`src/rtl/dmem_arbiter_if.sv`:
```
// Bundle of both master ports and the synchronous RAM port of the data-memory arbiter.
// The slave modport is the arbiter view; the master modport is the environment view.
interface dmem_arbiter_if #(
  parameter int ADDR_WIDTH = 12,
  parameter int DATA_WIDTH = 32
);
  localparam int STRB_WIDTH = DATA_WIDTH / 8;

  logic                    m0_req;
  logic                    m0_we;
  logic [ADDR_WIDTH-1:0]   m0_addr;
  logic [DATA_WIDTH-1:0]   m0_wdata;
  logic [STRB_WIDTH-1:0]   m0_wstrb;
  logic                    m0_gnt;
  logic                    m0_rsp_valid;
  logic [DATA_WIDTH-1:0]   m0_rsp_rdata;
  logic                    m0_rsp_err;

  logic                    m1_req;
  logic                    m1_we;
  logic [ADDR_WIDTH-1:0]   m1_addr;
  logic [DATA_WIDTH-1:0]   m1_wdata;
  logic [STRB_WIDTH-1:0]   m1_wstrb;
  logic                    m1_gnt;
  logic                    m1_rsp_valid;
  logic [DATA_WIDTH-1:0]   m1_rsp_rdata;
  logic                    m1_rsp_err;

  logic                    mem_en;
  logic                    mem_we;
  logic [ADDR_WIDTH-3:0]   mem_addr;
  logic [DATA_WIDTH-1:0]   mem_wdata;
  logic [STRB_WIDTH-1:0]   mem_wstrb;
  logic [DATA_WIDTH-1:0]   mem_rdata;

  modport slave (
    input  m0_req, m0_we, m0_addr, m0_wdata, m0_wstrb,
    output m0_gnt, m0_rsp_valid, m0_rsp_rdata, m0_rsp_err,
    input  m1_req, m1_we, m1_addr, m1_wdata, m1_wstrb,
    output m1_gnt, m1_rsp_valid, m1_rsp_rdata, m1_rsp_err,
    output mem_en, mem_we, mem_addr, mem_wdata, mem_wstrb,
    input  mem_rdata
  );

  modport master (
    output m0_req, m0_we, m0_addr, m0_wdata, m0_wstrb,
    input  m0_gnt, m0_rsp_valid, m0_rsp_rdata, m0_rsp_err,
    output m1_req, m1_we, m1_addr, m1_wdata, m1_wstrb,
    input  m1_gnt, m1_rsp_valid, m1_rsp_rdata, m1_rsp_err,
    input  mem_en, mem_we, mem_addr, mem_wdata, mem_wstrb,
    output mem_rdata
  );
endinterface

```
`src/rtl/dmem_arbiter.sv`:
```
// Two-master round-robin arbiter in front of a single-port synchronous data RAM.
// Grants and the RAM request are combinational; responses come from registered state one cycle later.
module dmem_arbiter #(
  parameter int ADDR_WIDTH = 12,
  parameter int DATA_WIDTH = 32
) (
  input  logic          GLOBAL_CLK_IN,
  input  logic          GLOBAL_RST_N,
  dmem_arbiter_if.slave bus
);
  localparam int STRB_WIDTH = DATA_WIDTH / 8;

  typedef enum logic {
    PRIO_M0 = 1'b0,
    PRIO_M1 = 1'b1
  } prio_e;

  function automatic logic f_is_aligned(input logic [ADDR_WIDTH-1:0] addr);
    f_is_aligned = (addr[1:0] == 2'b00);
  endfunction

  prio_e                 r_prio;
  logic                  r_rsp_pending;
  logic                  r_rsp_owner;
  logic                  r_rsp_is_read;
  logic                  r_rsp_err;

  logic                  w_gnt0;
  logic                  w_gnt1;
  logic                  w_any_gnt;
  logic                  w_sel_we;
  logic [ADDR_WIDTH-1:0] w_sel_addr;
  logic [DATA_WIDTH-1:0] w_sel_wdata;
  logic [STRB_WIDTH-1:0] w_sel_wstrb;
  logic                  w_aligned;
  logic                  w_mem_en;
  logic                  w_m0_rsp_valid;
  logic                  w_m1_rsp_valid;
  logic [DATA_WIDTH-1:0] w_rsp_rdata;

  // Grant decision: a lone requester always wins, a tie goes to the favoured master.
  always_comb begin
    w_gnt0 = 1'b0;
    w_gnt1 = 1'b0;
    if (GLOBAL_RST_N) begin
      case ({bus.m1_req, bus.m0_req})
        2'b01: w_gnt0 = 1'b1;
        2'b10: w_gnt1 = 1'b1;
        2'b11: begin
          if (r_prio == PRIO_M1) begin
            w_gnt1 = 1'b1;
          end else begin
            w_gnt0 = 1'b1;
          end
        end
        default: begin
          w_gnt0 = 1'b0;
          w_gnt1 = 1'b0;
        end
      endcase
    end else begin
      w_gnt0 = 1'b0;
      w_gnt1 = 1'b0;
    end
  end

  assign w_any_gnt = w_gnt0 | w_gnt1;

  // Request mux: the granted master's fields are steered to the RAM port.
  always_comb begin
    w_sel_we    = 1'b0;
    w_sel_addr  = '0;
    w_sel_wdata = '0;
    w_sel_wstrb = '0;
    if (w_gnt1) begin
      w_sel_we    = bus.m1_we;
      w_sel_addr  = bus.m1_addr;
      w_sel_wdata = bus.m1_wdata;
      w_sel_wstrb = bus.m1_wstrb;
    end else begin
      w_sel_we    = bus.m0_we;
      w_sel_addr  = bus.m0_addr;
      w_sel_wdata = bus.m0_wdata;
      w_sel_wstrb = bus.m0_wstrb;
    end
  end

  assign w_aligned = f_is_aligned(w_sel_addr);
  // A misaligned grant is still accepted but never reaches the RAM.
  assign w_mem_en  = w_any_gnt & w_aligned;

  assign bus.m0_gnt    = w_gnt0;
  assign bus.m1_gnt    = w_gnt1;
  assign bus.mem_en    = w_mem_en;
  assign bus.mem_we    = w_mem_en & w_sel_we;
  assign bus.mem_addr  = w_sel_addr[ADDR_WIDTH-1:2];
  assign bus.mem_wdata = w_sel_wdata;
  assign bus.mem_wstrb = w_mem_en ? w_sel_wstrb : {STRB_WIDTH{1'b0}};

  // Priority FSM and response tracking; reset drops any response still in flight.
  always_ff @(posedge GLOBAL_CLK_IN or negedge GLOBAL_RST_N) begin
    if (!GLOBAL_RST_N) begin
      r_prio        <= PRIO_M0;
      r_rsp_pending <= 1'b0;
      r_rsp_owner   <= 1'b0;
      r_rsp_is_read <= 1'b0;
      r_rsp_err     <= 1'b0;
    end else begin
      r_rsp_pending <= w_any_gnt;
      if (w_any_gnt) begin
        r_rsp_owner   <= w_gnt1;
        r_rsp_is_read <= w_aligned & ~w_sel_we;
        r_rsp_err     <= ~w_aligned;
        case (r_prio)
          PRIO_M0: r_prio <= w_gnt0 ? PRIO_M1 : PRIO_M0;
          PRIO_M1: r_prio <= w_gnt1 ? PRIO_M0 : PRIO_M1;
          default: r_prio <= PRIO_M0;
        endcase
      end else begin
        r_rsp_owner   <= r_rsp_owner;
        r_rsp_is_read <= r_rsp_is_read;
        r_rsp_err     <= r_rsp_err;
        r_prio        <= r_prio;
      end
    end
  end

  // RAM read data arrives in the response cycle, so it is passed through only for read responses.
  always_comb begin
    w_m0_rsp_valid = r_rsp_pending & ~r_rsp_owner;
    w_m1_rsp_valid = r_rsp_pending &  r_rsp_owner;
    w_rsp_rdata    = '0;
    if (r_rsp_pending && r_rsp_is_read) begin
      w_rsp_rdata = bus.mem_rdata;
    end else begin
      w_rsp_rdata = '0;
    end
  end

  assign bus.m0_rsp_valid = w_m0_rsp_valid;
  assign bus.m0_rsp_rdata = w_m0_rsp_valid ? w_rsp_rdata : {DATA_WIDTH{1'b0}};
  assign bus.m0_rsp_err   = w_m0_rsp_valid & r_rsp_err;
  assign bus.m1_rsp_valid = w_m1_rsp_valid;
  assign bus.m1_rsp_rdata = w_m1_rsp_valid ? w_rsp_rdata : {DATA_WIDTH{1'b0}};
  assign bus.m1_rsp_err   = w_m1_rsp_valid & r_rsp_err;
endmodule
```
`src/flat_wrapper.sv`:
```
// flat-port wrapper written by rule: the top's interface ports become plain ports
module dmem_arbiter_flat 
#(
  parameter int ADDR_WIDTH = 12,
  parameter int DATA_WIDTH = 32
)
  (GLOBAL_CLK_IN, GLOBAL_RST_N, bus_m0_req, bus_m0_we, bus_m0_addr, bus_m0_wdata, bus_m0_wstrb, bus_m0_gnt, bus_m0_rsp_valid, bus_m0_rsp_rdata, bus_m0_rsp_err, bus_m1_req, bus_m1_we, bus_m1_addr, bus_m1_wdata, bus_m1_wstrb, bus_m1_gnt, bus_m1_rsp_valid, bus_m1_rsp_rdata, bus_m1_rsp_err, bus_mem_en, bus_mem_we, bus_mem_addr, bus_mem_wdata, bus_mem_wstrb, bus_mem_rdata);
  dmem_arbiter_if #(.ADDR_WIDTH(ADDR_WIDTH), .DATA_WIDTH(DATA_WIDTH)) bus_i ();
  input  logic GLOBAL_CLK_IN;
  input  logic GLOBAL_RST_N;
  input wire logic [$bits(bus_i.m0_req)-1:0] bus_m0_req;
  input wire logic [$bits(bus_i.m0_we)-1:0] bus_m0_we;
  input wire logic [$bits(bus_i.m0_addr)-1:0] bus_m0_addr;
  input wire logic [$bits(bus_i.m0_wdata)-1:0] bus_m0_wdata;
  input wire logic [$bits(bus_i.m0_wstrb)-1:0] bus_m0_wstrb;
  output wire logic [$bits(bus_i.m0_gnt)-1:0] bus_m0_gnt;
  output wire logic [$bits(bus_i.m0_rsp_valid)-1:0] bus_m0_rsp_valid;
  output wire logic [$bits(bus_i.m0_rsp_rdata)-1:0] bus_m0_rsp_rdata;
  output wire logic [$bits(bus_i.m0_rsp_err)-1:0] bus_m0_rsp_err;
  input wire logic [$bits(bus_i.m1_req)-1:0] bus_m1_req;
  input wire logic [$bits(bus_i.m1_we)-1:0] bus_m1_we;
  input wire logic [$bits(bus_i.m1_addr)-1:0] bus_m1_addr;
  input wire logic [$bits(bus_i.m1_wdata)-1:0] bus_m1_wdata;
  input wire logic [$bits(bus_i.m1_wstrb)-1:0] bus_m1_wstrb;
  output wire logic [$bits(bus_i.m1_gnt)-1:0] bus_m1_gnt;
  output wire logic [$bits(bus_i.m1_rsp_valid)-1:0] bus_m1_rsp_valid;
  output wire logic [$bits(bus_i.m1_rsp_rdata)-1:0] bus_m1_rsp_rdata;
  output wire logic [$bits(bus_i.m1_rsp_err)-1:0] bus_m1_rsp_err;
  output wire logic [$bits(bus_i.mem_en)-1:0] bus_mem_en;
  output wire logic [$bits(bus_i.mem_we)-1:0] bus_mem_we;
  output wire logic [$bits(bus_i.mem_addr)-1:0] bus_mem_addr;
  output wire logic [$bits(bus_i.mem_wdata)-1:0] bus_mem_wdata;
  output wire logic [$bits(bus_i.mem_wstrb)-1:0] bus_mem_wstrb;
  input wire logic [$bits(bus_i.mem_rdata)-1:0] bus_mem_rdata;
  assign bus_i.m0_req = bus_m0_req;
  assign bus_i.m0_we = bus_m0_we;
  assign bus_i.m0_addr = bus_m0_addr;
  assign bus_i.m0_wdata = bus_m0_wdata;
  assign bus_i.m0_wstrb = bus_m0_wstrb;
  assign bus_m0_gnt = bus_i.m0_gnt;
  assign bus_m0_rsp_valid = bus_i.m0_rsp_valid;
  assign bus_m0_rsp_rdata = bus_i.m0_rsp_rdata;
  assign bus_m0_rsp_err = bus_i.m0_rsp_err;
  assign bus_i.m1_req = bus_m1_req;
  assign bus_i.m1_we = bus_m1_we;
  assign bus_i.m1_addr = bus_m1_addr;
  assign bus_i.m1_wdata = bus_m1_wdata;
  assign bus_i.m1_wstrb = bus_m1_wstrb;
  assign bus_m1_gnt = bus_i.m1_gnt;
  assign bus_m1_rsp_valid = bus_i.m1_rsp_valid;
  assign bus_m1_rsp_rdata = bus_i.m1_rsp_rdata;
  assign bus_m1_rsp_err = bus_i.m1_rsp_err;
  assign bus_mem_en = bus_i.mem_en;
  assign bus_mem_we = bus_i.mem_we;
  assign bus_mem_addr = bus_i.mem_addr;
  assign bus_mem_wdata = bus_i.mem_wdata;
  assign bus_mem_wstrb = bus_i.mem_wstrb;
  assign bus_i.mem_rdata = bus_mem_rdata;
  dmem_arbiter #(.ADDR_WIDTH(ADDR_WIDTH), .DATA_WIDTH(DATA_WIDTH)) u_core (.GLOBAL_CLK_IN(GLOBAL_CLK_IN), .GLOBAL_RST_N(GLOBAL_RST_N), .bus(bus_i));
endmodule
```
`config.mk`:
```
export PLATFORM = ihp-sg13g2
export DESIGN_NAME = dmem_arbiter_flat
export DESIGN_NICKNAME = d
export VERILOG_FILES = /design/src/rtl/dmem_arbiter_if.sv /design/src/rtl/dmem_arbiter.sv /design/src/flat_wrapper.sv
export SDC_FILE = /design/constraint.sdc
export NUM_CORES = 1
export LEC_CHECK = 0
export BUFFER_PORTS_ARGS = -buffer_cell sg13g2_buf_2
export CORE_MARGIN = 18
export CORE_UTILIZATION = 28
export DETAILED_ROUTE_END_ITERATION = 7
export GPL_TIMING_DRIVEN = 0
export PLACE_DENSITY = 0.8
export SLEW_MARGIN = 20
export SYNTH_ARGS = -nofsm -noshare
export SYNTH_HDL_FRONTEND = slang
export SYNTH_SLANG_ARGS = --single-unit
```
`constraint.sdc`:
```
create_clock -name GLOBAL_CLK_IN -period 1.05 [get_ports GLOBAL_CLK_IN]
set_clock_uncertainty 0.2 [all_clocks]
set_input_delay 0.0525 -clock GLOBAL_CLK_IN [delete_from_list [all_inputs] [get_ports GLOBAL_CLK_IN]]
set_output_delay 0.0525 -clock GLOBAL_CLK_IN [all_outputs]
set_load 0.03 [all_outputs]
```
### Word-level counts from Yosys, hierarchy flattened

Cells that the tools add are included.

| cells by class | value |
|---|---|
| muxes and demuxes | 17 |
| bitwise operators | 12 |
| equality and inequality tests | 3 |
| reductions and logical operators | 2 |

Operator list:

| operator | number |
|---|---|
| $mux 32 | 4 |
| $mux 12 | 1 |
| $mux 4 | 2 |
| $and 1x1->1 | 7 |
| $mux 1 | 7 |
| $pmux 1 s2 | 3 |
| $eq 2x2->1 const B | 2 |
| $not 1->1 | 4 |
| $eq 2x1->1 const B | 1 |
| $logic_not 2->1 | 1 |
| $logic_and 1x1->1 | 1 |
| $or 1x1->1 | 1 |

| word-level totals | value |
|---|---|
| input port bits | 134 |
| register bits | 5 |
| output and inout bits | 118 |
| word-level logic and storage cells | 39 |

### Depth between registers and ports, before layout

Gate-level depths: netlist of the first run.

| depth | value |
|---|---|
| depth after elaboration | 7 |
| mapped depth | 5 |
| depth with buffers taken out | 4 |

### Worst setup path after synthesis of the first run

Ideal clock, no wire load.

| timing path | value |
|---|---|
| path type | reg2out |
| start point | reg u_core.r_rsp_pending |
| end point | out bus_m0_rsp_rdata[10] |
| arrival | 0.940 ns |
| data required time | 0.797 ns |
| slack | -0.143 ns |
| cell stages (with the launch flop) | 6 |
| path through | dfrbpq_1 > nor2b_1 > and2_1 > buf_4 > buf_8 > and2_1 |

| on the way | value |
|---|---|
| elaborated cells between the ends (all ways) | 4 |
| those cells by class | mux: 2; bitwise: 1; reduce/logical: 1 |

RTL lines:

| what | line | RTL |
|---|---|---|
| from (decl) | dmem_arbiter.sv:23 | `logic r_rsp_pending;` |
| from (signal assigned) | dmem_arbiter.sv:109 | `r_rsp_pending <= w_any_gnt;` |
| $and 1x1->1 | dmem_arbiter.sv:130 | `w_m0_rsp_valid = r_rsp_pending & ~r_rsp_owner;` |
| named net bus_m0_rsp_valid | flat_wrapper.sv:17 | `output wire logic [$bits(bus_i.m0_rsp_valid)-1:0] bus_m0_rsp_valid;` |
| $mux 32 | dmem_arbiter.sv:141 | `assign bus.m0_rsp_rdata = w_m0_rsp_valid ? w_rsp_rdata : {DATA_WIDTH{1'b0}};` |
| to (decl) | flat_wrapper.sv:18 | `output wire logic [$bits(bus_i.m0_rsp_rdata)-1:0] bus_m0_rsp_rdata;` |

The timed path passes the listed nets, and every way through them passes these cells.

### Worst setup path after layout of the first run

| timing path | value |
|---|---|
| start point | reg u_core.r_rsp_pending |
| end point | out bus_m0_rsp_rdata[23] |

| on the way | value |
|---|---|
| cells in the longest elaborated chain, start to end | 3 |
| elaborated cells between the ends (all ways) | 4 |
| those cells by class | mux: 2; bitwise: 1; reduce/logical: 1 |

RTL lines:

| what | line | RTL |
|---|---|---|
| $logic_and 1x1->1 | dmem_arbiter.sv:133 | `if (r_rsp_pending && r_rsp_is_read) begin` |
| $mux 32 | dmem_arbiter.sv:133 |  |
| $mux 32 (*) | dmem_arbiter.sv:141 |  |

Mark *: on every way between the ends. The rest lies on a longest branch, timed or not.

==> impl_metrics.tcl, run 1 <==
set metrics [dict create \
    worst_path_most_repeated_cell "buf_16" \
    critPathArrivalTime_ns 1.23 \
    setup_slack_ns -0.4295 \
    first_pass_iters 4 \
    grt_use_total_pct 15.73 \
    power_mw 1.893 \
    syn-num-nets 301 \
    drv_fanout 0 \
    yosysTopAreaCell "and2_1" \
    area_delta_synth_final_pct 229.2 \
    cts_made_buffers 3 \
    grt_setup_unrepaired "true" \
    yosys.area_share.simple_pct 35.81 \
    drc 0 \
    grt_overflow_total 0 \
    maxCapViolCount 0 \
    rows 23 \
    wl_per_cell_um 46.76 \
    place_inst 431 \
    synth_comb_area_leader "multiplexers" \
    place_hpwl_mm 11.62 \
    hp-class "input port to asynchronous set/reset pin" \
    die_area_um2 16010 \
    routed_wl_mm 21.70 \
    htree_num_levels 1 \
    gp_congestion 0.6032 \
    reg2regPathDepth 8 \
    ctsRootBufferMaster "buf_4" \
    path_class "flop to output port" \
    cp_max_fo 8 \
    antennaDiodeCount 0 \
    synthDistinctLibCells 18 \
    vias 2965 \
    post-place-ws_ns -0.7565 \
    start_util_pct 29.26 \
    fin_area_um2 7557 \
    die_width_um 126.5 \
    synth-seq-cells 5 \
    portBuffers 251 \
    netlist_area_um2 2295 \
    critPathMaxStageDelay_ns 0.20 \
    tightest_slew_ns 0.3023 \
    seq_area_frac_synth_pct 10.67 \
    p_per_area_nw_per_um2 250.6 \
    multi_input_area_um2 1949 \
    clk_pin_slew_worst_paths_ns 0.05 \
    grt_pass1_vias 2668 \
    fillers 102 \
    hold_viol_final 0 \
    setup.worst_path.start_class "flop" \
    netlist.area_leader.share_pct 27.67 \
    ir_drop_mv 6.346 \
    synth_compound_gate_area_share_pct 5.214 \
    timing.fmax_ghz 0.6759 \
    setup_viol 120 \
    synthXorXnorAreaFrac_pct 0 \
    relSlewSlack_pct 87.94 \
    ant_nets 0 \
    tap_cells 0 \
    io_pins 252 \
    end_kind "output port" \
    cts_tree "built" \
    ys_top_cells_by_area "and2_1 28%, mux2_2 26%, dfrbpq_1 11%" \
    stdcell_count 464 \
    p_leak_nw 190.1 \
    drt_iter0_markers 300 \
    post_dp_cell_area_um2 4844 \
    grt_pass1_wl_mm 26.15 \
    path_cells "nor2b_2, buf_1, and2_2, buf_8, buf_16, buf_16, buf_16, and2_2, buf_8" \
    syn_area_per_cell_um2 13.74 \
    grt_max_degree 9 \
    violations "setup timing" \
    vias_per_cell 6.390 \
    final_nets 599 \
    core_um2 7845 \
    slew_violations 0 \
    synth_cells 167 \
    clock_sinks 5 \
    muxShareOfSynthArea_pct 36.36 \
    cp_slowest_cell "dfrbpq_2" \
    fin_crit_ns 1.480 \
    ff_latch_area_um2 250.4 \
    cts.path.max_buffers 2 \
    ys.warnings.count 1 \
    antenna_found_initial 0 \
    required_ns 0.80 \
    clk_latency_ns 0.16 \
    status "complete, but fails checks" \
    die_y_um 126.5 \
    drive_gt1_share_pct 88.36 \
    min_period_over_period_pct 140.9 \
]
[cell type report]
type | instances | area share (%)
inverters | 2 | 0.1441
repair buffers | 298 | 65.57
multi-input cells | 146 | 25.79
clock buffers | 3 | 0.5762
flip-flops and latches | 5 | 3.313
clock inverters | 1 | 0.07203
plain buffers | 9 | 4.538
[final timing paths]
check / from / end / slack [ns]
max in group asynchronous: GLOBAL_RST_N / u_core.r_rsp_owner$_DFFE_PN0P_ / 0.34
hold reg to reg: u_core.r_rsp_err$_DFFE_PN0P_ / u_core.r_rsp_err$_DFFE_PN0P_ / 0.17
min in group GLOBAL_CLK_IN: bus_mem_rdata[24] / bus_m1_rsp_rdata[24] / 0.14
setup / recovery: u_core.r_rsp_pending$_DFF_PN0_ / bus_m0_rsp_rdata[23] / -0.43
setup reg to reg: u_core.r_prio$_DFFE_PN0P_ / u_core.r_rsp_is_read$_DFFE_PN0P_ / -0.37
hold / removal: GLOBAL_RST_N / u_core.r_rsp_is_read$_DFFE_PN0P_ / 0.10
[sequential cells by signal (all words and copies together) (netlist names)]
name                  flops
u_core.r_rsp_pending      1
u_core.r_rsp_is_read      1
u_core.r_rsp_owner        1
u_core.r_rsp_err          1
u_core.r_prio             1
[worst max-delay path: cells and delay by family, from the launching register on]
| kind | cells | cell delay (ns) |
|---|---|---|
| buf+inv | 6 | 0.50 |
| simple gates | 3 | 0.37 |
| flops | 1 | 0.20 |
[metal layers]
metal | wire length (µm) | vias up | track usage [%]
Metal1 | - | 1154 | -
Metal2 | 11290 | 1540 | 44.19
Metal3 | 7950 | 267 | 20.11
Metal4 | 2448 | 4 | 2.033
Metal5 | 8 | - | 0
[synth_stat cells, drive strengths merged]
cell / n
dfrbpq: 5
mux2: 43
and3: 1
nor2: 2
inv: 2
a22oi: 2
a21oi: 6
o21ai: 2
buf: 14
nand2b: 9
nand3: 5
and2: 70
a21o: 2
nand2: 2
nor2b: 2
[stage by stage]
step | utilization (%) | TNS, ns | hold WS (ns)
floorplan | - | -0.1730 | -0.05049
global placement | 60.55 | -6.402 | 0.09223
detailed placement | 61.75 | -35.71 | 0.03450
CTS | 93.78 | -26.51 | -0.0004769
global route | 96.32 | -44.27 | 0.1306
finish | 96.32 | -39.80 | 0.1026
[power by group]
group / internal [mW] / switching [mW]
clock network: 0.108 / 0.0839
registers: 0.285 / 0.0132
logic: 0.822 / 0.582
[what timing repair did]
item	4_1_cts	5_1_grt
pin swaps	60	8
hold buffers	6	0
endpoints found under the hold margin	5	0
setup buffers	25	12
gates resized for setup	277	35
setup endpoints to repair	116	122
[cells in the final DEF, fill, tap and decap left out, drive strengths merged]
cell and count:
dlygate4sd3 5, and2 70, nand2b 9, a21oi 6, o21ai 2, mux2 43
a21o 2, a22oi 2, nand2 2, nor2b 2, dlygate4sd2 1, dfrbpq 5
inv 3, nor2 2, and3 1, buf 304, nand3 5
[cell families after synthesis]
group | count (synthesis)
AOI/OAI and AO/OA | 12
and+or+nand+nor | 91
muxes | 43
buffers and inverters | 16
DFF | 5
(Power assumes the default switching activity.)
==> run 2, diff against run 1 <==
ABC_AREA = 1   (was unset)
PLACE_DENSITY = 0.79   (was 0.8)
==> run 2 against run 1 <==
  * Synthesized cell count grew 26%
  * Synthesized area increased by 2.1%
  * The flow now stops in global routing (5_1_grt)
==> impl_metrics.tcl, run 2 <==
set metrics [dict create \
    synth_commonest_cells "65 x nor3_1, 42 x mux2_1, 40 x inv_1, 18 x nand2_1, 13 x buf_1" \
    netlist.area_leader.share_pct 32.51 \
    die_y_um 127.5 \
    ys_top_cells_by_area "mux2_1 33%, nor3_1 25%, dfrbpq_1 10%" \
    rows 23 \
    worst_endpoint_kind "top-level output" \
    syn_area_per_cell_um2 11.11 \
    post_dp_cell_area_um2 4763 \
    die_width_um 127.5 \
    place_inst 481 \
    portBuffers 251 \
    status "stopped before the end" \
    ctsRootBufferMaster "buf_4" \
    synthMostInstantiatedCell "nor3_1" \
    gp_congestion 0.6650 \
    netlist_area_um2 2344 \
    yosysTopAreaCell "mux2_1" \
    stop_error "[ERROR DPL-0038] Utilization greater than 100%, impossible to legalize" \
    ys.warnings.count 1 \
    crit_endpoint "bus_mem_wdata[11]" \
    htree_num_levels 1 \
    grt_max_degree 9 \
    lastStage "global routing (5_1_grt)" \
    place_hpwl_mm 12.76 \
    seq_area_frac_synth_pct 10.45 \
    synth-seq-cells 5 \
    synth-main-ff-cell "dfrbpq_1" \
    syn-num-nets 345 \
    cts_made_buffers 3 \
    synthDistinctLibCells 18 \
    start_util_pct 29.57 \
    clock_sinks 5 \
    io_pins 252 \
    cts.path.max_buffers 2 \
    synth_cells 211 \
]
## run 2: cells by family after synthesis
family	share of synthesized area, %
compound gates	3.483
buf+inv	17.96
flops	10.45
mux	32.51
simple gates	35.60
## run 2: what timing repair did
item	in CTS
hold endpoints to repair	7
pin swaps	18
setup endpoints to repair	118
hold buffers	3
resized for setup	314
setup buffers	29
## run 2: through the flow
| stage | hold slack, ns | worst slack (ns) |
|---|---|---|
| after global placement | 0.08136 | -0.1353 |
| after detailed placement | 0.08423 | -0.5949 |
| after floorplan | -0.05049 | -0.03004 |
| after CTS | 0.01366 | -0.2578 |
==> run 3, diff against run 2 <==
CORE_AREA = 18 18 109 112   (was unset)
CORE_MARGIN = unset   (was 18)
CORE_UTILIZATION = unset   (was 28)
DIE_AREA = 0 0 127 130   (was unset)
PLACE_DENSITY = unset   (was 0.79)
PLACE_DENSITY_LB_ADDON = 0.15   (was unset)
clock period = 1.4 ns   (was 1.05 ns; I/O delays follow)
==> run 3 against run 2 <==
  * The run now ends clean
  * Synthesized area unchanged
  * Synthesized cell count unchanged
==> impl_metrics.tcl, run 3 <==
set metrics [dict create \
    htree_num_levels 1 \
    setup_tns_ns 0 \
    tightest_slew_ns 0.1815 \
    grt_overflow_total 0 \
    synth_comb_area_leader "simple AND/OR/NAND/NOR gates" \
    drt_iter0_markers 84 \
    whs_ns 0.008661 \
    cts_made_buffers 3 \
    fin_crit_ns 1.343 \
    r2r_end "u_core.r_rsp_is_read$_DFFE_PN0P_" \
    first_pass_iters 4 \
    clk_latency_ns 0.16 \
    end_kind "output port" \
    required_ns 1.13 \
    grt_max_degree 9 \
    min_period_over_period_pct 95.93 \
    gp_congestion 0.6132 \
    path_cells "inv_4, nand2_2, nand2_2, buf_8, buf_16, buf_8, buf_16, mux2_1, buf_4" \
    yosysTopAreaCell "mux2_1" \
    cts.path.max_buffers 2 \
    status "complete, no violations" \
    synthXorXnorAreaFrac_pct 0 \
    grt_use_total_pct 9.657 \
    routed_wl_mm 12.89 \
    die_area_um2 16510 \
    cp_max_fo 8 \
    grt_pass1_wl_mm 17.59 \
    timing.fmax_ghz 0.7446 \
    tap_cells 0 \
    maxCapViolCount 0 \
    ctsRootBufferMaster "buf_4" \
    clk_pin_slew_worst_paths_ns 0.03 \
    netlist.area_leader.share_pct 32.51 \
    vias 2383 \
    antenna_found_initial 0 \
    synth-main-ff-cell "dfrbpq_1" \
    die_y_um 130 \
    final_nets 628 \
    r2r-start "u_core.r_prio$_DFFE_PN0P_" \
    crit_start "u_core.r_prio$_DFFE_PN0P_" \
    crit_end "bus_mem_wdata[19]" \
    cp_slowest_cell "dfrbpq_2" \
    synthDistinctLibCells 18 \
    vias_per_cell 4.834 \
    place_hpwl_mm 11.33 \
    setup.worst_path.start_class "flop" \
    critPathMaxStageDelay_ns 0.20 \
    path_class "flop to output port" \
    antennaDiodeCount 0 \
    cts_tree "built" \
    reg2regPathDepth 9 \
    muxShareOfSynthArea_pct 32.51 \
    critPathArrivalTime_ns 1.07 \
    rows 24 \
    grt_pass1_vias 2327 \
    fin_area_um2 5204 \
    fin_util_pct 63.23 \
    r2r_slack_ns 0.34 \
    start_util_pct 28.48 \
    drv_fanout 0 \
    final_cell_mix "249 x buf_2, 59 x nor3_1, 42 x mux2_1" \
    portBuffers 251 \
    core_um2 8230 \
    hold_viol_final 0 \
    p_leak_nw 231.9 \
    layout_commonest_cell "buf_2" \
    place_inst 481 \
    clock_sinks 5 \
    slew_violations 0 \
    p_per_area_nw_per_um2 205.6 \
    area_delta_synth_final_pct 122.0 \
    setup_viol 0 \
    relSlewSlack_pct 92.76 \
    ir_drop_mv 1.139 \
    post_dp_cell_area_um2 4759 \
    synth_compound_gate_area_share_pct 3.483 \
    synth-seq-cells 5 \
    syn_area_per_cell_um2 11.11 \
    ys_top_cells_by_area "mux2_1 33%, nor3_1 25%, dfrbpq_1 10%" \
    synthMostInstantiatedCell "nor3_1" \
    netlist_area_um2 2344 \
    hp-class "input port to flop" \
    die_width_um 127 \
    ant_nets 0 \
    synth_commonest_cells "65 x nor3_1, 42 x mux2_1, 40 x inv_1, 18 x nand2_1, 13 x buf_1" \
    stdcell_count 493 \
    syn-num-nets 345 \
    drc 0 \
    yosys.area_share.simple_pct 35.60 \
    io_pins 252 \
    ys.warnings.count 1 \
    wl_per_cell_um 26.15 \
    seq_area_frac_synth_pct 10.45 \
    grt_setup_unrepaired "false" \
    synth_cells 211 \
    drive_gt1_share_pct 59.43 \
]
[run 3: how the worst min path moves through the flow]
stage / startpoint / endpoint / slack (ns) / cells after the start
after floorplan: GLOBAL_RST_N / u_core.r_prio$_DFFE_PN0P_ / -0.03 / 0
after global placement: u_core.r_rsp_is_read$_DFFE_PN0P_ / u_core.r_rsp_is_read$_DFFE_PN0P_ / 0.08 / 2
after detailed placement: u_core.r_rsp_is_read$_DFFE_PN0P_ / u_core.r_rsp_is_read$_DFFE_PN0P_ / 0.09 / 2
after CTS: bus_m1_req / u_core.r_prio$_DFFE_PN0P_ / 0.005 / 4
after global routing: bus_m1_req / u_core.r_prio$_DFFE_PN0P_ / 0.03 / 4
final: bus_m1_req / u_core.r_prio$_DFFE_PN0P_ / 0.009 / 4
[run 3: layout make-up]
type,instances,area [µm²]
clock buffers,3,43.55
flip-flops and latches,5,246.8
inverters,40,228.6
plain buffers,19,208.7
repair buffers,278,2745
clock inverters,1,5.443
fillers,477,3026
multi-input cells,147,1725
[run 3: worst max-delay path, delay by kind of cell, from the launching register on]
family,cells,cell delay (ns)
DFF,1,0.20
buffers and inverters,6,0.47
muxes,1,0.13
and+or+nand+nor,2,0.11
[run 3: power by group]
group	switching, mW	internal (mW)	total [mW]
registers	0.00571	0.212	0.218
clock network	0.0365	0.0800	0.117
logic	0.386	0.349	0.735
total	0.428	0.641	1.07
[run 3: cells by family (layout without fill, tap and decap cells)]
| logic type | count (synthesis) | in the layout |
|---|---|---|
| AND/OR/NAND/NOR | 96 | 96 |
| buffers and inverters | 59 | 341 |
| multiplexers | 42 | 42 |
| AO/OA/AOI/OAI | 9 | 9 |
| flip-flops | 5 | 5 |
[run 3: metal layers]
metal	vias to the layer above	track usage [%]	routed length, µm
Metal5	-	0	0
Metal4	0	0	93
Metal3	22	15.09	5777
Metal2	1096	24.49	7023
Metal1	1265	-	-
[run 3: stage by stage]
stage / power (mW) / worst slack (ns)
after floorplan: 0.5851 / 0.2535
after global placement: 0.8564 / 0.1859
after detailed placement: 0.8835 / -0.1902
after CTS: 1.031 / 0.002510
after global routing: 1.126 / 0.0005737
final: 1.070 / 0.05697
[run 3: timing repair]
action                                  4_1_cts  5_1_grt
cloned                                        0        0
endpoints found under the setup margin       83       85
setup buffers                                 3        1
hold endpoints to repair                      8        0
pin swaps                                     2        0
resized for setup                            24       34
hold buffers                                  4        0
